$ cat src/rtl/router_pkg.sv
// Shared constants for the router address/handshake controller.
// Latency: n/a (types and constants only).
// Backpressure: n/a.
//
// Contents
//   NUM_PORTS  number of output FIFOs served by the controller
//   ADDR_W     width of the destination address field in the header byte
//   addr_t     destination address type
//   PORT0..2   address codes of the three output ports
//   ADDR_NONE  address code meaning "no destination latched"
package router_pkg;

   localparam int NUM_PORTS = 3;
   localparam int ADDR_W    = 2;

   typedef logic [ADDR_W-1:0] addr_t;

   localparam addr_t PORT0     = 2'd0;
   localparam addr_t PORT1     = 2'd1;
   localparam addr_t PORT2     = 2'd2;
   localparam addr_t ADDR_NONE = 2'b11;

   // Default stall budget before a port's FIFO is cleared, and a counter
   // width able to hold TIMEOUT-1.
   localparam int TIMEOUT_DEF = 30;
   localparam int CNT_W_DEF   = 5;

   // True when the address selects one of the real output ports.
   function automatic logic addr_is_port(input addr_t a);
      return (a != ADDR_NONE);
   endfunction

endpackage

$ cat src/rtl/router_sync_ctrl_if.sv
// Bundle of handshake/status signals between the router input FSM, the three
// output FIFOs, their consumers and the sync controller.
// Latency/backpressure: none of its own; the controller defines timing.
//
// Modports
//   slave   the sync controller: consumes FSM/FIFO/consumer signals,
//           drives write enables, the addressed full flag, valids and
//           per-port soft resets.
//   master  the surrounding environment (FSM, FIFOs, consumers).
interface router_sync_ctrl_if;
   import router_pkg::*;

   logic        detect_add;
   logic        pkt_valid;
   addr_t       data_in;
   logic        write_en_reg;
   logic        full_0;
   logic        full_1;
   logic        full_2;
   logic        empty_0;
   logic        empty_1;
   logic        empty_2;
   logic        read_enb_0;
   logic        read_enb_1;
   logic        read_enb_2;

   logic [NUM_PORTS-1:0] write_enb;
   logic        fifo_full;
   logic        vld_out_0;
   logic        vld_out_1;
   logic        vld_out_2;
   logic        soft_reset_0;
   logic        soft_reset_1;
   logic        soft_reset_2;

   modport slave (
      input  detect_add, pkt_valid, data_in, write_en_reg,
      input  full_0, full_1, full_2,
      input  empty_0, empty_1, empty_2,
      input  read_enb_0, read_enb_1, read_enb_2,
      output write_enb, fifo_full,
      output vld_out_0, vld_out_1, vld_out_2,
      output soft_reset_0, soft_reset_1, soft_reset_2
   );

   modport master (
      output detect_add, pkt_valid, data_in, write_en_reg,
      output full_0, full_1, full_2,
      output empty_0, empty_1, empty_2,
      output read_enb_0, read_enb_1, read_enb_2,
      input  write_enb, fifo_full,
      input  vld_out_0, vld_out_1, vld_out_2,
      input  soft_reset_0, soft_reset_1, soft_reset_2
   );

endinterface

$ cat src/rtl/router_timeout_cnt.sv
// Per-port consumer watchdog: pulses soft_reset when a valid FIFO goes unread.
// Latency: pulse is registered, high in the cycle after the TIMEOUT-th stall.
// Backpressure: none; a read or an empty FIFO simply restarts the count.
//
// Ports
//   clk         clock, rising edge
//   rst         asynchronous active-low reset
//   vld         FIFO holds data
//   rd          consumer reads the FIFO this cycle
//   soft_reset  one-cycle clear pulse to the FIFO
//
// CNT_W must satisfy 2**CNT_W > TIMEOUT; the counter only ever holds
// values 0..TIMEOUT-1.
module router_timeout_cnt #(
   parameter int TIMEOUT = 30,
   parameter int CNT_W   = 5
) (
   input  logic clk,
   input  logic rst,
   input  logic vld,
   input  logic rd,
   output logic soft_reset
);

   localparam logic [CNT_W-1:0] CNT_LAST = CNT_W'(TIMEOUT - 1);

   logic [CNT_W-1:0] cnt;
   logic             stall;

   // The pulse cycle itself is not a stall, so after a pulse the FIFO gets
   // a fresh full budget and the next pulse lands TIMEOUT+1 cycles later.
   assign stall = vld && !rd && !soft_reset;

   always_ff @(posedge clk or negedge rst) begin
      if (!rst) begin
         cnt        <= '0;
         soft_reset <= 1'b0;
      end else if (stall) begin
         if (cnt == CNT_LAST) begin
            cnt        <= '0;
            soft_reset <= 1'b1;
         end else begin
            cnt        <= cnt + CNT_W'(1);
            soft_reset <= 1'b0;
         end
      end else begin
         cnt        <= '0;
         soft_reset <= 1'b0;
      end
   end

endmodule

$ cat src/rtl/router_sync_ctrl.sv
// Address/handshake controller between the router input FSM and three output FIFOs.
// Latency: address latched on the decode edge, used the next cycle; steering,
//          full mux and valids are combinational; soft resets are registered.
// Backpressure: the addressed FIFO's full flag is returned to the FSM as fifo_full.
//
// Ports
//   clk   clock, rising edge
//   rst   asynchronous active-low reset
//   bus   router_sync_ctrl_if.slave:
//         in : detect_add, pkt_valid, data_in, write_en_reg,
//              full_0..2, empty_0..2, read_enb_0..2
//         out: write_enb[2:0] (one-hot), fifo_full, vld_out_0..2,
//              soft_reset_0..2
module router_sync_ctrl
   import router_pkg::*;
#(
   parameter int TIMEOUT = TIMEOUT_DEF,
   parameter int CNT_W   = CNT_W_DEF
) (
   input  logic               clk,
   input  logic               rst,
   router_sync_ctrl_if.slave  bus
);

   addr_t                addr_q;
   logic [NUM_PORTS-1:0] vld;
   logic [NUM_PORTS-1:0] rd;
   logic [NUM_PORTS-1:0] soft_reset;

   // Destination address: captured only when the FSM is decoding a header
   // and the byte is valid; a stray detect_add mid-packet is ignored.
   always_ff @(posedge clk or negedge rst) begin
      if (!rst) begin
         addr_q <= ADDR_NONE;
      end else if (bus.detect_add && bus.pkt_valid) begin
         addr_q <= bus.data_in;
      end
   end

   // Write steering: at most one bit set; ADDR_NONE steers nowhere.
   always_comb begin
      bus.write_enb = '0;
      if (bus.write_en_reg && addr_is_port(addr_q)) begin
         case (addr_q)
            PORT0:   bus.write_enb = 3'b001;
            PORT1:   bus.write_enb = 3'b010;
            PORT2:   bus.write_enb = 3'b100;
            default: bus.write_enb = '0;
         endcase
      end
   end

   // Full flag of the addressed FIFO only; other ports' fullness is irrelevant.
   always_comb begin
      case (addr_q)
         PORT0:   bus.fifo_full = bus.full_0;
         PORT1:   bus.fifo_full = bus.full_1;
         PORT2:   bus.fifo_full = bus.full_2;
         default: bus.fifo_full = 1'b0;
      endcase
   end

   assign vld = {!bus.empty_2, !bus.empty_1, !bus.empty_0};
   assign rd  = {bus.read_enb_2, bus.read_enb_1, bus.read_enb_0};

   assign bus.vld_out_0 = vld[0];
   assign bus.vld_out_1 = vld[1];
   assign bus.vld_out_2 = vld[2];

   // Soft resets are independent of write steering: a write and a clear to
   // the same FIFO in one cycle are both passed on, the FIFO arbitrates.
   for (genvar n = 0; n < NUM_PORTS; n++) begin : g_tmo
      router_timeout_cnt #(
         .TIMEOUT (TIMEOUT),
         .CNT_W   (CNT_W)
      ) u_tmo (
         .clk        (clk),
         .rst        (rst),
         .vld        (vld[n]),
         .rd         (rd[n]),
         .soft_reset (soft_reset[n])
      );
   end

   assign bus.soft_reset_0 = soft_reset[0];
   assign bus.soft_reset_1 = soft_reset[1];
   assign bus.soft_reset_2 = soft_reset[2];

endmodule

$ cat src/flat_wrapper.sv
// flat-port wrapper written by rule: the top's interface ports become plain ports
module router_sync_ctrl_flat import router_pkg::*;
#(
   parameter int TIMEOUT = TIMEOUT_DEF,
   parameter int CNT_W   = CNT_W_DEF
)
  (clk, rst, bus_detect_add, bus_pkt_valid, bus_data_in, bus_write_en_reg, bus_full_0, bus_full_1, bus_full_2, bus_empty_0, bus_empty_1, bus_empty_2, bus_read_enb_0, bus_read_enb_1, bus_read_enb_2, bus_write_enb, bus_fifo_full, bus_vld_out_0, bus_vld_out_1, bus_vld_out_2, bus_soft_reset_0, bus_soft_reset_1, bus_soft_reset_2);
  router_sync_ctrl_if bus_i ();
  input  logic clk;
  input  logic rst;
  input wire logic [$bits(bus_i.detect_add)-1:0] bus_detect_add;
  input wire logic [$bits(bus_i.pkt_valid)-1:0] bus_pkt_valid;
  input wire logic [$bits(bus_i.data_in)-1:0] bus_data_in;
  input wire logic [$bits(bus_i.write_en_reg)-1:0] bus_write_en_reg;
  input wire logic [$bits(bus_i.full_0)-1:0] bus_full_0;
  input wire logic [$bits(bus_i.full_1)-1:0] bus_full_1;
  input wire logic [$bits(bus_i.full_2)-1:0] bus_full_2;
  input wire logic [$bits(bus_i.empty_0)-1:0] bus_empty_0;
  input wire logic [$bits(bus_i.empty_1)-1:0] bus_empty_1;
  input wire logic [$bits(bus_i.empty_2)-1:0] bus_empty_2;
  input wire logic [$bits(bus_i.read_enb_0)-1:0] bus_read_enb_0;
  input wire logic [$bits(bus_i.read_enb_1)-1:0] bus_read_enb_1;
  input wire logic [$bits(bus_i.read_enb_2)-1:0] bus_read_enb_2;
  output wire logic [$bits(bus_i.write_enb)-1:0] bus_write_enb;
  output wire logic [$bits(bus_i.fifo_full)-1:0] bus_fifo_full;
  output wire logic [$bits(bus_i.vld_out_0)-1:0] bus_vld_out_0;
  output wire logic [$bits(bus_i.vld_out_1)-1:0] bus_vld_out_1;
  output wire logic [$bits(bus_i.vld_out_2)-1:0] bus_vld_out_2;
  output wire logic [$bits(bus_i.soft_reset_0)-1:0] bus_soft_reset_0;
  output wire logic [$bits(bus_i.soft_reset_1)-1:0] bus_soft_reset_1;
  output wire logic [$bits(bus_i.soft_reset_2)-1:0] bus_soft_reset_2;
  assign bus_i.detect_add = bus_detect_add;
  assign bus_i.pkt_valid = bus_pkt_valid;
  assign bus_i.data_in = bus_data_in;
  assign bus_i.write_en_reg = bus_write_en_reg;
  assign bus_i.full_0 = bus_full_0;
  assign bus_i.full_1 = bus_full_1;
  assign bus_i.full_2 = bus_full_2;
  assign bus_i.empty_0 = bus_empty_0;
  assign bus_i.empty_1 = bus_empty_1;
  assign bus_i.empty_2 = bus_empty_2;
  assign bus_i.read_enb_0 = bus_read_enb_0;
  assign bus_i.read_enb_1 = bus_read_enb_1;
  assign bus_i.read_enb_2 = bus_read_enb_2;
  assign bus_write_enb = bus_i.write_enb;
  assign bus_fifo_full = bus_i.fifo_full;
  assign bus_vld_out_0 = bus_i.vld_out_0;
  assign bus_vld_out_1 = bus_i.vld_out_1;
  assign bus_vld_out_2 = bus_i.vld_out_2;
  assign bus_soft_reset_0 = bus_i.soft_reset_0;
  assign bus_soft_reset_1 = bus_i.soft_reset_1;
  assign bus_soft_reset_2 = bus_i.soft_reset_2;
  router_sync_ctrl #(.TIMEOUT(TIMEOUT), .CNT_W(CNT_W)) u_core (.clk(clk), .rst(rst), .bus(bus_i));
endmodule
$ cat config.mk
export PLATFORM = asap7
export DESIGN_NAME = router_sync_ctrl_flat
export DESIGN_NICKNAME = d
export VERILOG_FILES = /design/src/rtl/router_pkg.sv /design/src/rtl/router_sync_ctrl_if.sv /design/src/rtl/router_timeout_cnt.sv /design/src/rtl/router_sync_ctrl.sv /design/src/flat_wrapper.sv
export SDC_FILE = /design/constraint.sdc
export NUM_CORES = 1
export LEC_CHECK = 0
export ABC_AREA = 1
export BUFFER_PORTS_ARGS = -buffer_cell BUFx3_ASAP7_75t_R
export CORE_MARGIN = 1.5
export CORE_UTILIZATION = 55
export CORNER = BC
export DETAILED_ROUTE_END_ITERATION = 12
export PLACE_DENSITY = 0.88
export SYNTH_ARGS = -nofsm -noshare
export SYNTH_HDL_FRONTEND = slang
export SYNTH_SLANG_ARGS = --single-unit
$ cat constraint.sdc
# times in ps, capacitances in fF
create_clock -name clk -period 160 [get_ports clk]
set_input_delay 8 -clock clk [delete_from_list [all_inputs] [get_ports clk]]
set_output_delay 8 -clock clk [all_outputs]
set_load 2 [all_outputs]
==> impl_metrics.ini <==
[outcome]
status = finished, violations left
violations = negative setup slack

[timing]
worst_slack_ps = -5.92
maxSlewViolCount = 0
hold_viol_final = 0
period_needed_ps = 166
rsz0062_at_grt = yes
final.period_utilization = 1.04
worst_pin_slew_ps = 65.1
max_freq_mhz = 6030
setup_violations = 1
slew_headroom = 0.797
fin_skew_ps = 3.02

[cells_and_area]
syn_to_final_growth_pct = 33.6
finish.instance_area_um2 = 22.8
fin_nets = 200
antenna_cells = 0
stdcell_count = 223
drive_gt1_frac = 0.410
fin_util = 0.767

[worst_hold_path]
min_from = bus_read_enb_1
hold_class = in2reg

[critical_path]
cp_top_family = flip-flops
cp_slowest_cell = DFFASRHQNx1
endpoint_kind = primary output
worstSetupPathType = reg2out
crit_buf_inv = 2
startpoint = u_core.addr_q[0]$_DFFE_PN1P_
crit_fanout = 5
crit_chain = INVx1 -> AND3x1 -> OR2x2 -> BUFx3
cp.required_ps = 152
r2r_start = u_core.addr_q[0]$_DFFE_PN1P_
slowest_delay_ps = 60
worstPathArrival_ps = 158
start_kind = register

[place]
placed_area_um2 = 21.2
dp_slack_ps = 30.5
gp_congestion = 0.482
io_buffers = 25
hpwl_um = 235
numPlacedInstances = 201

[yosys]
synthTopCellsByArea = DFFASRHQNx1, NOR2x1, NAND3x1, XOR2x2, NAND2x1
syn_inst = 118
syn_avg_cell_area_um2 = 0.145
synth_seq_cells = 20
synth_cell_type_count = 18
yosys.area.top_type = DFFASRHQNx1
yosysSeqAreaShare = 0.444
ys_warn_count = 1
synth_area_um2 = 17.1
synth_top_area_frac = 0.444

[routing]
dr_wl_m3_um = 161
first_pass_iters = 2
wirelength_m2_um = 99
drcViolationCount = 0
wl_m4_um = 16
drt_iter0_markers = 11
via_per_inst = 5.18
drtAntennaViolNets = 0
dr_total_vias = 1155
wirelength_um = 290
wl_per_cell_um = 1.30

[clock_network]
clock_latency_ps = 35
cts_tree = done
h-tree-depth = 1
clock-sinks = 20
clock_path_buffers = 2
clkSlewWorstSetupHoldPaths_ps = 27
cts-buffers-inserted = 3
root_buffer = BUFx2

[die]
start_util = 0.574
fp.dieW_um = 8.57
io-pin-count = 26
dieArea_um2 = 73.5
core_area_um2 = 29.7
dieHeight_um = 8.57
rows = 20

[global_routing]
grt_max_degree = 21
gr-total-overflow = 0
grt_usage = 0.0508
grt_pass1_wl_um = 510
grt_pass1_vias = 1193

[flow_run]
drv_cap = 0

[power]
leakage_nw = 10.8
total_power_uw = 298
ir_drop_mv = 8.66
cellPowerDensity_nw_per_um2 = 13100
## cell type report
type | count | area [um^2]
clock buffers | 3 | 0.219
clock inverters | 1 | 0.0729
fillers | 150 | 6.93
inverters | 23 | 1.11
multi-input cells | 73 | 8.25
flip-flops and latches | 20 | 7.58
well taps | 40 | 1.17
tie cells | 20 | 0.875
repair buffers | 43 | 3.54
## per-stage QoR
stage	TNS (ps)	hold WS, ps
after floorplan	0	-17.8
after global placement	0	11.6
after detailed placement	0	11.4
after CTS	-3.69	5.73
after global routing	-10.4	5.27
final	-5.92	6.51
## worst min-delay path: cells and delay by family
kind | cells | cell delay (ps)
buffers and inverters | 2 | 24
AND/OR/NAND/NOR | 2 | 23
## placed cells by master, fill, tap and decap left out, types with 7 or more instances in the layout
cell and n:
DFFASRHQNx1 20, NAND2x1 9, AND2x2 7, NAND3x1 8, INVx1 16, INVx2 7, NOR2x1 20, BUFx3 28
BUFx2 18, TIEHIx1 20
## routing by layer
layer | global-route usage | share of wire
M7 | 0 | 0
M3 | 0.113 | 0.56
M5 | 0.0181 | 0.041
M4 | 0.0108 | 0.055
M6 | 0 | 0
M2 | 0.102 | 0.34
## flip-flops by register name, summed over array words and instances (netlist names)
name,flops
u_core.addr_q,2
u_core.g_tmo.u_tmo.cnt,15
u_core.g_tmo.u_tmo.soft_reset,3
## logic make-up (layout without fill, tap and decap cells)
group | count (synthesis) | after routing | synth area share
compound gates | 8 | 8 | 0.0512
buf+inv | 24 | 70 | 0.0700
simple gates | 56 | 56 | 0.348
other cells | 1 | 20 | 0.00256
xor+xnor | 9 | 9 | 0.0845
flops | 20 | 20 | 0.444
## path summary, 6_finish.rpt
path	to	slack, ps	cells after the start
min	u_core.g_tmo[1].u_tmo.soft_reset$_DFF_PN0_	7	4
min reg2reg	u_core.g_tmo[1].u_tmo.cnt[4]$_DFF_PN0_	51	3
max reg2reg	u_core.addr_q[0]$_DFFE_PN1P_	24	5
max	bus_fifo_full	-6	4
max in group asynchronous	u_core.addr_q[1]$_DFFE_PN1P_	112	4
min in group asynchronous	u_core.g_tmo[0].u_tmo.cnt[2]$_DFF_PN0_	11	4
## power by group
part / switching, mW / internal [mW]
clock network: 0.0606 / 0.0291
logic: 0.0375 / 0.0450
registers: 0.00886 / 0.117
## Yosys cell counts
cell type and number:
XNOR2x2 3, NOR2x2 3, AND3x1 4, NAND3x1 8, NAND2x1 9, OR2x2 1
AND2x2 7, OAI21x1 6, NOR2x1 20, AO21x1 2, INVx2 7, XOR2x2 6
NAND2x2 1, TIEHIx1 1, INVx1 16, BUFx3 1, DFFASRHQNx1 20, NOR3x1 3
## repair_timing
action,4_1_cts,5_1_grt
hold buffers,15,0
endpoints found under the setup margin,1,1
endpoints found under the hold margin,33,0
pin swaps,2,0
setup buffers,3,0
resized for setup,0,0
Power figures use the tool's default switching activity.
